===== src/rtl/writeback_unit.sv =====
// Writeback stage: selects the result (ALU / load / PC+4 / aux), extracts load data,
// and drives a registered single-cycle register-file write port.
`ifndef DATA_WIDTH
`define DATA_WIDTH 32
`endif

// state     | meaning
// IDLE      | accepting transfers; non-load or load-with-data writes next cycle
// WAIT_LOAD | load accepted without data; holding funct3/offset/rd until mem_rvalid_i
module writeback_unit #(
  parameter int DATA_WIDTH = `DATA_WIDTH,
  parameter int REG_ADDR_W = 5,
  localparam int OFS_W = $clog2(DATA_WIDTH / 8)
) (
  input  logic                  clk_i,
  input  logic                  rst_ni,
  input  logic                  valid_i,
  output logic                  ready_o,
  input  logic [1:0]            result_src_i,
  input  logic [2:0]            funct3_i,
  input  logic [OFS_W-1:0]      byte_offset_i,
  input  logic [DATA_WIDTH-1:0] alu_result_i,
  input  logic [DATA_WIDTH-1:0] pc_plus_4_i,
  input  logic [DATA_WIDTH-1:0] aux_data_i,
  input  logic                  reg_write_i,
  input  logic [REG_ADDR_W-1:0] rd_addr_i,
  input  logic                  mem_rvalid_i,
  input  logic [DATA_WIDTH-1:0] mem_rdata_i,
  output logic                  rf_we_o,
  output logic [REG_ADDR_W-1:0] rf_addr_o,
  output logic [DATA_WIDTH-1:0] rf_wdata_o,
  output logic                  misaligned_o,
  output logic                  spurious_o
);

  localparam logic [0:0] IDLE      = 1'b0;
  localparam logic [0:0] WAIT_LOAD = 1'b1;

  logic [0:0]            state_q, state_d;
  logic [2:0]            f3_q, f3_d;
  logic [OFS_W-1:0]      ofs_q, ofs_d;
  logic [REG_ADDR_W-1:0] rd_q, rd_d;
  logic                  rw_q, rw_d;
  logic                  rf_we_q, rf_we_d;
  logic [REG_ADDR_W-1:0] rf_addr_q, rf_addr_d;
  logic [DATA_WIDTH-1:0] rf_wdata_q, rf_wdata_d;
  logic                  mis_q, mis_d;
  logic                  spur_q, spur_d;

  logic                  xfer, is_load;
  logic [2:0]            ld_f3;
  logic [OFS_W-1:0]      ld_ofs;
  logic [DATA_WIDTH-1:0] lane, ld_data, res_mux;
  logic                  ld_mis;

  assign ready_o = (state_q == IDLE);
  assign xfer    = valid_i && ready_o;
  assign is_load = (result_src_i == 2'b01);

  // Extraction uses the live inputs in IDLE and the held fields while waiting.
  assign ld_f3  = (state_q == WAIT_LOAD) ? f3_q  : funct3_i;
  assign ld_ofs = (state_q == WAIT_LOAD) ? ofs_q : byte_offset_i;
  assign lane   = mem_rdata_i >> {ld_ofs, 3'b000};

  always_comb begin
    ld_data = mem_rdata_i;
    ld_mis  = 1'b0;
    case (ld_f3)
      3'b000: ld_data = DATA_WIDTH'($signed(lane[7:0]));
      3'b001: begin
        ld_data = DATA_WIDTH'($signed(lane[15:0]));
        ld_mis  = ld_ofs[0];
      end
      3'b010: begin
        ld_data = DATA_WIDTH'($signed(lane[31:0]));
        ld_mis  = |ld_ofs[1:0];
      end
      3'b100: ld_data = DATA_WIDTH'(lane[7:0]);
      3'b101: begin
        ld_data = DATA_WIDTH'(lane[15:0]);
        ld_mis  = ld_ofs[0];
      end
      3'b011: if (DATA_WIDTH == 64) ld_mis = |ld_ofs;
      3'b110: if (DATA_WIDTH == 64) begin
        ld_data = DATA_WIDTH'(lane[31:0]);
        ld_mis  = |ld_ofs[1:0];
      end
      default: ;
    endcase
  end

  always_comb begin
    case (result_src_i)
      2'b10:   res_mux = pc_plus_4_i;
      2'b11:   res_mux = aux_data_i;
      default: res_mux = alu_result_i;
    endcase
  end

  logic                  do_wb, wb_rw, wb_mis;
  logic [REG_ADDR_W-1:0] wb_rd;
  logic [DATA_WIDTH-1:0] wb_data;

  always_comb begin
    state_d = state_q;
    f3_d    = f3_q;
    ofs_d   = ofs_q;
    rd_d    = rd_q;
    rw_d    = rw_q;
    spur_d  = spur_q;
    do_wb   = 1'b0;
    wb_rw   = reg_write_i;
    wb_rd   = rd_addr_i;
    wb_data = res_mux;
    wb_mis  = 1'b0;
    if (state_q == IDLE) begin
      if (xfer && !is_load) begin
        do_wb = 1'b1;
      end else if (xfer && mem_rvalid_i) begin
        do_wb   = 1'b1;
        wb_data = ld_data;
        wb_mis  = ld_mis;
      end else if (xfer) begin
        f3_d    = funct3_i;
        ofs_d   = byte_offset_i;
        rd_d    = rd_addr_i;
        rw_d    = reg_write_i;
        state_d = WAIT_LOAD;
      end
      if (mem_rvalid_i && !(xfer && is_load)) spur_d = 1'b1;
    end else if (mem_rvalid_i) begin
      do_wb   = 1'b1;
      wb_rw   = rw_q;
      wb_rd   = rd_q;
      wb_data = ld_data;
      wb_mis  = ld_mis;
      state_d = IDLE;
    end

    rf_we_d    = 1'b0;
    rf_addr_d  = rf_addr_q;
    rf_wdata_d = rf_wdata_q;
    mis_d      = 1'b0;
    if (do_wb) begin
      if (wb_mis) begin
        mis_d = 1'b1;
      end else if (wb_rw && (wb_rd != '0)) begin
        rf_we_d    = 1'b1;
        rf_addr_d  = wb_rd;
        rf_wdata_d = wb_data;
      end
    end
  end

  always_ff @(posedge clk_i or negedge rst_ni) begin
    if (!rst_ni) begin
      state_q    <= IDLE;
      f3_q       <= '0;
      ofs_q      <= '0;
      rd_q       <= '0;
      rw_q       <= 1'b0;
      rf_we_q    <= 1'b0;
      rf_addr_q  <= '0;
      rf_wdata_q <= '0;
      mis_q      <= 1'b0;
      spur_q     <= 1'b0;
    end else begin
      state_q    <= state_d;
      f3_q       <= f3_d;
      ofs_q      <= ofs_d;
      rd_q       <= rd_d;
      rw_q       <= rw_d;
      rf_we_q    <= rf_we_d;
      rf_addr_q  <= rf_addr_d;
      rf_wdata_q <= rf_wdata_d;
      mis_q      <= mis_d;
      spur_q     <= spur_d;
    end
  end

  assign rf_we_o      = rf_we_q;
  assign rf_addr_o    = rf_addr_q;
  assign rf_wdata_o   = rf_wdata_q;
  assign misaligned_o = mis_q;
  assign spurious_o   = spur_q;

endmodule


===== config.mk =====
export PLATFORM = asap7
export DESIGN_NAME = writeback_unit
export DESIGN_NICKNAME = d
export VERILOG_FILES = /design/src/rtl/writeback_unit.sv
export SDC_FILE = /design/constraint.sdc
export NUM_CORES = 1
export LEC_CHECK = 0
export ABC_AREA = 1
export BUFFER_PORTS_ARGS = -buffer_cell BUFx2_ASAP7_75t_R
export CAP_MARGIN = 25
export CELL_PAD_IN_SITES_DETAIL_PLACEMENT = 1
export CELL_PAD_IN_SITES_GLOBAL_PLACEMENT = 1
export CORE_MARGIN = 1.5
export CORE_UTILIZATION = 39
export CORNER = TC
export DETAILED_ROUTE_END_ITERATION = 12
export PLACE_DENSITY_LB_ADDON = 0.05
export SYNTH_ARGS = -nofsm -noshare
export SYNTH_HDL_FRONTEND = slang
export SYNTH_SLANG_ARGS = --single-unit

===== constraint.sdc =====
# times in ps, capacitances in fF
create_clock -name clk_i -period 380 [get_ports clk_i]
set_input_delay 76 -clock clk_i [delete_from_list [all_inputs] [get_ports clk_i]]
set_output_delay 76 -clock clk_i [all_outputs]
set_load 0.5 [all_outputs]

### Word-level counts from Yosys, hierarchy flattened

Cells that the tools add are included.
Widths: inputs -> output; s select.

* add/sub/neg operators: 0
* $mul: 0
* div/mod/pow operators: 0
* magnitude comparators: 0
* equal/unequal tests: 7
* shift-type cells: 1
* muxes and demuxes: 31
* bitwise operators: 4
* reductions and logical operators: 15

Operators by type and width (number)
* $pmux 32 s5: 1
* $mux 32: 4
* $pmux 32 s2: 1
* $shr 32x5->32: 1
* $mux 1: 20
* $mux 5: 2
* $eq 3x3->1 const B: 2
* $logic_and 1x1->1: 6
* $reduce_bool 5->1: 1
* $eq 2x2->1 const B: 2
* $not 1->1: 4
* $reduce_and 4->1: 1
* $reduce_or 2->1: 2
* $eq 3x1->1 const B: 1
* $eq 3x2->1 const B: 1
* $logic_not 3->1: 1
* $mux 3: 1
* $reduce_and 3->1: 1
* $eq 2x1->1 const B: 1
* $logic_not 1->1: 2
* $mux 2: 1
* $pmux 1 s2: 1
* $reduce_and 2->1: 1

* register bits: 52
* bits in latches: 0
* bits in writable memories: 0
* memory bits (read-only): 0
* logic and storage cells: 68
* memories kept: 0

### Depth between registers and ports, before layout

Gate-level depths: netlist of run 1.

* word-level depth: 9
* gate-level depth with buffers: 13
* mapped depth without buffers: 10

### Least setup slack after synthesis of run 1

OpenSTA, ideal clock, no wires.

* path type: reg2reg
* start point: register state_q
* end point: register rf_wdata_q[12] (netlist: rf_wdata_o[12])
* setup time: 24.5 ps
* arrival time: 311.7 ps
* required time: 355.5 ps
* setup slack: 43.8 ps
* cell stages (with the launch flop): 11
* buffers on the path: 3
* cell sequence: DFFASRHQNx1 BUFx6f BUFx12f OAI21x1 OAI21x1 NAND3x2 INVx2 NAND2x2 BUFx3 AOI21x1 AOI21x1

* word-level cells in the longest chain between the ends: 9
* elaborated cells on any way between the ends: 33
* classes of those cells: 4 x eq/ne; 1 x shift; 17 x mux; 2 x bitwise; 9 x reduce/logical

RTL lines
* from (decl): RTL line 39 `logic [0:0] state_q, state_d;`
* from (signal assigned): RTL line 168 `state_q <= state_d;`
* branches (longest 9 deep; another with $shr 32x5->32)
* to (signal assigned): RTL line 175 `rf_wdata_q <= rf_wdata_d;`
* to (decl): RTL line 46 `logic [DATA_WIDTH-1:0] rf_wdata_q, rf_wdata_d;`

Parallel ways; which one is timed is not known.
A chain may end at the register's enable or synchronous reset.

### Worst setup path after layout of run 1

* start point: register state_q
* end point: register rf_wdata_q[2] (netlist: rf_wdata_o[2])

The elaborated chain is that of the path after synthesis.

==> results.sh, run 1 <==
export IMPL_clk_insertion_delay_late_ps=62
export IMPL_area_delta_synth_final_pct=23.7
export IMPL_wl_m2_um=900
export IMPL_cts_num_sinks=52
export IMPL_finalClockSkew_ps=5.10
export IMPL_finalCritPeriodShare=0.958
export IMPL_globalplace_congestion=0.570
export IMPL_grt_overflow_total=0
export IMPL_synth_cell_area_um2=80.5
export IMPL_initial_core_util=0.400
export IMPL_diodes=0
export IMPL_rows=52
export IMPL_n_fill_cell=1490
export IMPL_leakagePower_uw=0.0706
export IMPL_cts_made_buffers=5
export IMPL_power_density_nw_per_um2=6460
export IMPL_synth_ff_type="DFFASRHQNx1"
export IMPL_setup_viol=0
export IMPL_drive_above_1_share=0.349
export IMPL_wirelength_um=2490
export IMPL_ir_drop_mv=1.91
export IMPL_cts_tree="built"
export IMPL_yosysMostFrequentCell="OAI21x1"
export IMPL_dp_hpwl_um=1990
export IMPL_dpl_cell_area_um2=98.2
export IMPL_cts_root_buf="BUFx4"
export IMPL_grt_pass1_wl_um=3820
export IMPL_cp_required_ps=422
export IMPL_fin_crit_ps=364
export IMPL_fmax_ghz=2.75
export IMPL_dr_total_vias=7024
export IMPL_ios=186
export IMPL_max_slew_worst_pin_slew_ps=271
export IMPL_dp_cells=985
export IMPL_synthTopCellsByArea="DFFASRHQNx1, OAI21x1, AOI21x1"
export IMPL_viasPerCell=7.04
export IMPL_die_h_um=17.4
export IMPL_ys_warn_count=1
export IMPL_final_nets=1038
export IMPL_final_max_slew_violation_count=0
export IMPL_grt_use_total=0.0990
export IMPL_final_area_um2=99.5
export IMPL_timing_critical_path_from_type="register"
export IMPL_critPathCaptureType="register"
export IMPL_yosysTopAreaCell="DFFASRHQNx1"
export IMPL_cts_buffer_depth=2
export IMPL_hold_class="input port to register"
export IMPL_netlist_top_cells_count="OAI21x1, AOI21x1, INVx1"
export IMPL_wl_per_cell_um=2.49
export IMPL_slew_headroom=0.153
export IMPL_synthArstFlopShare=1.00
export IMPL_dr_wl_m3_um=1210
export IMPL_dp_worst_setup_slack_ps=12.4
export IMPL_status="completed"
export IMPL_dr_pass1_iters=4
export IMPL_h_tree_depth=2
export IMPL_path_class="register to register"
export IMPL_synth_top_area_share=0.245
export IMPL_final_setup_tns_ps=0
export IMPL_crit_fanout=35
export IMPL_die_area_um2=301
export IMPL_coreArea_um2=201
export IMPL_ys_ff_latch=52
export IMPL_setup_slack_ps=16.0
export IMPL_synth_cells=665
export IMPL_grt_max_degree=53
export IMPL_drc_errors=0
export IMPL_ys_seq_area_frac=0.245
export IMPL_syn_area_per_cell_um2=0.121
export IMPL_worst_ep_arrival_time_ps=406
export IMPL_die_w_um=17.4
export IMPL_wl_m4_um=237
export IMPL_grt_setup_unrepaired="no"
export IMPL_drtIter0Drc=109
export IMPL_io_buffers=185
export IMPL_ys_types=23
export IMPL_path_clk_slew_ps=32
export IMPL_hold_violations=0
export IMPL_stdcell_count=998
export IMPL_grt_pass1_vias=6906
export IMPL_postCtsHoldBufs=0
export IMPL_cap_violations=0
export IMPL_ant_nets=0
[cells by family (layout without fill, tap and decap cells)]
family                 after synthesis  in the layout  share of synthesized area
AOI/OAI and AO/OA                  302            302                      0.424
buffers and inverters              131            309                     0.0999
DFF                                 52             52                      0.245
other                                1             52                   0.000544
and+or+nand+nor                    179            179                      0.230
[path summary, 6_finish.rpt]
kind,cells past startpoint,to,startpoint,slack (ps)
min in group asynchronous,1,rf_wdata_o[26],rst_ni,50
hold reg to reg,1,spurious_o,spurious_o,55
setup / recovery,9,rf_wdata_o[2],state_q,16
setup reg to reg,9,rf_wdata_o[2],state_q,16
hold / removal,2,rd_q[1],rd_addr_i[1],30
max in group asynchronous,1,rf_wdata_o[11],rst_ni,263
[state kept, by name, summed over array words and instances (netlist names), 2 cells and up]
name,flops
rf_addr_o,5
rd_q,5
f3_q,3
rf_wdata_o,32
ofs_q,2
[final cells by class]
cell class | count | area (µm²) | share of cell area
Tie cell | 52 | 2.27 | 0.0229
Clock inverter | 1 | 0.0875 | 0.000879
Timing Repair Buffer | 223 | 17.5 | 0.176
Multi-Input combinational cell | 481 | 52.7 | 0.529
Clock buffer | 7 | 0.758 | 0.00762
Tap cell | 104 | 3.03 | 0.0305
Sequential cell | 52 | 19.7 | 0.198
Inverter | 78 | 3.46 | 0.0347
[power by group]
group / switching, µW / total (µW) / internal [µW] / leakage [µW]
combinational: 195 / 340 / 144 / 0.0604
clock: 56.5 / 93.2 / 36.7 / 0.00101
sequential: 16.4 / 210 / 194 / 0.00924
[stage by stage]
| stage | hold WS [ps] | util | power (µW) |
|---|---|---|---|
| floorplan | 53.8 | - | 454 |
| global placement | 55.6 | 0.489 | 550 |
| detailed placement | 57.4 | 0.489 | 555 |
| CTS | 28.7 | 0.493 | 646 |
| global route | 26.8 | 0.495 | 671 |
| finish | 30.2 | 0.495 | 643 |
[layer usage]
metal	track usage	share of wire
M2	0.210	0.36
M3	0.204	0.49
M4	0.0319	0.095
M5	0.0352	0.056
M6	0	0
M7	0	0
[critical path: stages, from the launching register on]
cell and delay, ps:
DFFASRHQNx1 77, BUFx6f 36, NAND2x1 21, OAI21x1 23
OAI21x1 33, BUFx6f 38, OAI21x1 49, AOI21x1 23
AOI21x1 15, OAI21x1 14
[timing repair]
item	4_1_cts	5_1_grt
gates resized for setup	0	1
setup buffers	0	5
setup endpoints to repair	0	8
[layout by cell type, fill, tap and decap left out]
master / instances
AND2x2: 5
AND3x1: 48
AO21x1: 21
AO22x1: 32
AOI21x1: 87
BUFx2: 186
BUFx3: 25
BUFx4: 5
BUFx4f: 1
BUFx6f: 12
BUFx8: 1
DFFASRHQNx1: 52
INVx1: 75
INVx2: 3
INVx4: 1
NAND2x1: 50
NAND2x2: 2
NAND3x1: 4
NAND3x2: 1
NOR2x1: 35
NOR2x2: 6
NOR3x1: 26
OA21x2: 64
OAI21x1: 98
OR3x1: 2
TIEHIx1: 52
Note: power is estimated with default switching activity, not from simulation.
==> inputs of run 2 (changes only) <==
Settings changed: CELL_PAD_IN_SITES_DETAIL_PLACEMENT 1 to 2, CELL_PAD_IN_SITES_GLOBAL_PLACEMENT 1 to 2, CORE_UTILIZATION 39 to 33.
==> results.sh, run 2 (synthesis results as in run 1) <==
export IMPL_status="completed"
export IMPL_slew_headroom=0.619
export IMPL_timing_critical_path_from_type="register"
export IMPL_h_tree_depth=2
export IMPL_critPathCaptureType="register"
export IMPL_stdcell_count=1001
export IMPL_final_nets=1031
export IMPL_cp_cell_sequence="BUFx6f > AND2x2 > NOR2x2 > OAI21x1 > NAND2x2 > BUFx6f > AOI21x1 > AOI21x1"
export IMPL_finalClockSkew_ps=6.62
export IMPL_reg2regPathDepth=8
export IMPL_cpPeakStageDelay_ps=88
export IMPL_cts_num_sinks=52
export IMPL_ir_drop_mv=1.99
export IMPL_ant_nets=0
export IMPL_die_h_um=18.6
export IMPL_die_w_um=18.6
export IMPL_ctsResizeCount=0
export IMPL_dp_hpwl_um=2190
export IMPL_grt_max_degree=40
export IMPL_coreArea_um2=239
export IMPL_rr_endpoint="rf_wdata_o[23]"
export IMPL_setup_viol=0
export IMPL_io_buffers=185
export IMPL_n_fill_cell=1673
export IMPL_cts_made_buffers=5
export IMPL_viasPerCell=6.88
export IMPL_grt_setup_unrepaired="no"
export IMPL_cap_violations=0
export IMPL_leakagePower_uw=0.0700
export IMPL_cp_required_ps=424
export IMPL_final_setup_tns_ps=0
export IMPL_crit_slowest_cell="DFFASRHQNx1"
export IMPL_seq_area_um2=19.7
export IMPL_diodes=0
export IMPL_max_slew_worst_pin_slew_ps=122
export IMPL_cts_tree="built"
export IMPL_cts_buffer_depth=2
export IMPL_globalplace_congestion=0.555
export IMPL_r2r_slack_ps=16
export IMPL_cts_root_buf="BUFx4"
export IMPL_finalCritPeriodShare=0.957
export IMPL_rows=57
export IMPL_drc_errors=0
export IMPL_largest_reg_flops=32
export IMPL_grt_pass1_vias=6985
export IMPL_final_cell_mix="BUFx2, OAI21x1, AOI21x1"
export IMPL_path_class="register to register"
export IMPL_hold_class="input port to async pin"
export IMPL_ios=186
export IMPL_wirelength_um=2670
export IMPL_layout_commonest_cell="BUFx2"
export IMPL_crit_fanout=16
export IMPL_dp_cells=992
export IMPL_grt_use_total=0.0919
export IMPL_grt_pass1_wl_um=4000
export IMPL_worst_ep_arrival_time_ps=408
export IMPL_drtIter0Drc=105
export IMPL_drive_above_1_share=0.344
export IMPL_dr_total_vias=6891
export IMPL_clk_insertion_delay_late_ps=64
export IMPL_die_area_um2=346
export IMPL_r2r_start="state_q"
export IMPL_hold_violations=0
export IMPL_multi_input_area_um2=52.7
export IMPL_power_density_nw_per_um2=6420
export IMPL_final_max_slew_violation_count=0
export IMPL_postCtsHoldBufs=0
export IMPL_fin_crit_ps=364
export IMPL_area_delta_synth_final_pct=23.4
export IMPL_wl_per_cell_um=2.67
export IMPL_initial_core_util=0.336
export IMPL_fmax_ghz=2.75
export IMPL_path_clk_slew_ps=31
export IMPL_dr_pass1_iters=4
export IMPL_grt_overflow_total=0
-- run 2: changes by cell type in the layout (fill, tap and decap cells not counted) --
cell	before	now
BUFx3	25	17
BUFx10	0	1
BUFx4f	1	0
BUFx6f	12	13
BUFx8	1	0
INVx5	0	1
-- run 2: report_power, final --
part | switching [µW] | internal (µW) | total (µW)
Sequential | 16.5 | 193 | 210
Clock | 58.2 | 29.7 | 87.9
Combinational | 197 | 143 | 340
Total | 271 | 366 | 638
-- run 2: worst max path at each step --
| stage | startpoint | to | slack (ps) | cells after the start |
|---|---|---|---|---|
| floorplan | state_q | rf_wdata_o[12] | 44 | 10 |
| global placement | state_q | rf_wdata_o[25] | 26 | 8 |
| detailed placement | state_q | rf_wdata_o[29] | 17 | 8 |
| CTS | state_q | rf_wdata_o[29] | 18 | 8 |
| global route | state_q | rf_wdata_o[27] | 0.4 | 8 |
| finish | state_q | rf_wdata_o[23] | 16 | 8 |
-- run 2: layout make-up --
| type | instances | area share |
|---|---|---|
| inverters | 78 | 0.0348 |
| repair buffers | 216 | 0.172 |
| clock buffers | 6 | 0.00587 |
| clock inverters | 2 | 0.00191 |
| flip-flops and latches | 52 | 0.199 |
| tie cells | 52 | 0.0229 |
| well taps | 114 | 0.0335 |
| multi-input cells | 481 | 0.530 |
-- run 2: stage by stage --
| stage | worst slack [ps] | cell area [µm²] | hold slack, ps | utilization | power (µW) |
|---|---|---|---|---|---|
| after global routing | 0.395 | 99.3 | 25.4 | 0.415 | 670 |
| after detailed placement | 16.6 | 98.4 | 56.5 | 0.411 | 559 |
| after floorplan | 43.8 | 82.7 | 53.8 | - | 454 |
| final | 16.3 | 99.3 | 27.0 | 0.415 | 638 |
| after global placement | 25.5 | 98.4 | 55.9 | 0.411 | 553 |
| after CTS | 18.1 | 99.1 | 25.5 | 0.414 | 646 |
-- run 2: metal layers --
layer	GRT usage	wire length, µm	share of wire	vias up
M7	0	0	0	-
M6	0	0	0	0
M5	0.0286	150	0.056	0
M4	0.0300	198	0.074	112
M3	0.197	1330	0.50	332
M2	0.190	996	0.37	3781
M1	-	-	-	2666
-- run 2: worst max-delay path: cells and delay by family, from the launching register on --
family / cells / cell delay [ps]
AND/OR/NAND/NOR: 3 / 117
AO/OA/AOI/OAI: 3 / 57
buffers and inverters: 2 / 72
flip-flops: 1 / 88
-- run 2: what timing repair did --
action,in CTS,in global routing
setup buffers,0,1
endpoints found under the hold margin,0,0
setup endpoints to repair,0,3
==> inputs of run 3 (changes only) <==
Settings changed: PLACE_DENSITY set to 0.94, PLACE_DENSITY_LB_ADDON 0.05 to unset.
==> results.sh, run 3 (synthesis results as in run 1) <==
export IMPL_drive_above_1_share=0.359
export IMPL_grt_use_total=0.0911
export IMPL_use_m3=0.180
export IMPL_die_w_um=18.6
export IMPL_h_tree_depth=2
export IMPL_use_m4=0.0314
export IMPL_worst_ep_arrival_time_ps=421
export IMPL_clk_insertion_delay_late_ps=62
export IMPL_slew_headroom=0.183
export IMPL_cts_made_buffers=5
export IMPL_critPathCaptureType="register"
export IMPL_hold_violations=0
export IMPL_die_h_um=18.6
export IMPL_crit_slowest_cell="DFFASRHQNx1"
export IMPL_drc_errors=0
export IMPL_area_delta_synth_final_pct=25.6
export IMPL_final_nets=1051
export IMPL_finalCritPeriodShare=0.956
export IMPL_finalPower_uw=652
export IMPL_cpPeakStageDelay_ps=76
export IMPL_io_buffers=185
export IMPL_setup_viol=0
export IMPL_cts_num_sinks=52
export IMPL_grt_pass1_vias=7065
export IMPL_layout_commonest_cell="BUFx2"
export IMPL_ir_drop_mv=1.94
export IMPL_cp_required_ps=437
export IMPL_hold_class="input port to register"
export IMPL_cts_tree="built"
export IMPL_fin_crit_ps=363
export IMPL_reg2regPathDepth=10
export IMPL_min_delay_path_depth=2
export IMPL_grt_setup_unrepaired="no"
export IMPL_final_cell_mix="BUFx2, OAI21x1, AOI21x1"
export IMPL_grt_busiest_layer="M2"
export IMPL_globalplace_congestion=0.537
export IMPL_largest_reg_flops=32
export IMPL_grt_max_degree=53
export IMPL_coreArea_um2=239
export IMPL_rows=57
export IMPL_wl_per_cell_um=2.66
export IMPL_hold_start="rd_addr_i[1]"
export IMPL_finalClockSkew_ps=4.61
export IMPL_leakagePower_uw=0.0727
export IMPL_dr_pass1_iters=4
export IMPL_die_area_um2=346
export IMPL_grt_overflow_total=0
export IMPL_hold_end="rd_q[1]"
export IMPL_ios=186
export IMPL_status="completed"
export IMPL_cts_root_buf="BUFx4"
export IMPL_wirelength_um=2710
export IMPL_cap_violations=0
export IMPL_path_class="register to register"
export IMPL_fmax_ghz=2.75
export IMPL_final_max_slew_violation_count=0
export IMPL_final_setup_tns_ps=0
export IMPL_crit_fanout=31
export IMPL_power_density_nw_per_um2=6460
export IMPL_r2r_slack_ps=17
export IMPL_diodes=0
export IMPL_dr_total_vias=7167
export IMPL_grt_use_m2=0.205
export IMPL_drtIter0Drc=86
export IMPL_viasPerCell=7.02
export IMPL_cp_cell_sequence="BUFx6f > NAND2x1 > OAI21x1 > BUFx3 > BUFx3 > AOI21x1 > OA21x2 > NOR2x1 > OAI21x1 > AOI21x1"
export IMPL_r2r_start="state_q"
export IMPL_timing_critical_path_from_type="register"
export IMPL_dp_hpwl_um=2160
export IMPL_post_route_util=0.422
export IMPL_grt_pass1_wl_um=4000
export IMPL_initial_core_util=0.336
export IMPL_cts_buffer_depth=2
export IMPL_ant_nets=0
export IMPL_path_clk_slew_ps=31
export IMPL_rr_endpoint="rf_wdata_o[8]"
export IMPL_max_slew_worst_pin_slew_ps=261
[run 3: changes by cell type in the layout (fill, tap and decap cells not counted)]
cell,previous run,this run
BUFx3,17,37
INVx1,75,74
INVx3,0,1
BUFx4f,0,2
INVx2,3,4
BUFx6f,13,12
INVx5,1,0
INVx4,1,0
[run 3: report_power, final]
| group | internal (µW) | leakage [µW] | switching, µW |
|---|---|---|---|
| Combinational | 147 | 0.0625 | 200 |
| Clock | 38.7 | 0.00105 | 55.8 |
| Sequential | 194 | 0.00924 | 17.1 |
[run 3: how the worst max path moves through the flow]
stage	from	endpoint	slack (ps)	cells after the start
4_1_cts	state_q	rf_wdata_o[2]	12	9
2_1_floorplan	state_q	rf_wdata_o[12]	44	10
3_3_place_gp	state_q	rf_wdata_o[2]	21	9
6_report	state_q	rf_wdata_o[8]	17	10
5_1_grt	state_q	rf_wdata_o[17]	4	11
3_5_place_dp	state_q	rf_wdata_o[2]	13	9
[run 3: final cells by class]
| class | count | area [µm²] |
|---|---|---|
| Fill cell | 1593 | 138 |
| Multi-Input combinational cell | 481 | 52.7 |
| Sequential cell | 52 | 19.7 |
| Timing Repair Buffer | 236 | 18.7 |
| Inverter | 78 | 3.47 |
| Tap cell | 114 | 3.32 |
| Tie cell | 52 | 2.27 |
| Clock buffer | 7 | 0.787 |
| Clock inverter | 1 | 0.0729 |
[run 3: worst max-delay path: cells and delay by family (launching register included)]
| family | cells | cell delay (ps) |
|---|---|---|
| buffers and inverters | 3 | 127 |
| and+or+nand+nor | 2 | 35 |
| AOI/OAI and AO/OA | 5 | 102 |
| DFF | 1 | 76 |
[run 3: per-stage QoR]
stage | hold WS (ps) | instances | cell area, µm² | setup WS (ps)
6_report | 30.3 | 1021 | 101 | 16.5
4_1_cts | 29.7 | 1008 | 99.8 | 11.8
3_3_place_gp | 56.9 | 1000 | 98.9 | 21.4
5_1_grt | 26.2 | 1021 | 101 | 3.52
2_1_floorplan | 53.8 | 716 | 82.7 | 43.8
3_5_place_dp | 57.3 | 1000 | 98.9 | 13.0
[run 3: layer usage]
metal | share of wire | wire length [µm]
M5 | 0.053 | 145
M2 | 0.38 | 1030
M6 | 0 | 0
M4 | 0.095 | 259
M3 | 0.47 | 1280
M7 | 0 | 0
[run 3: timing repair]
action                     in CTS  in global routing
setup endpoints to repair       0                 22
hold buffers                    0                  0
setup buffers                   0                 13
resized for setup               0                  2
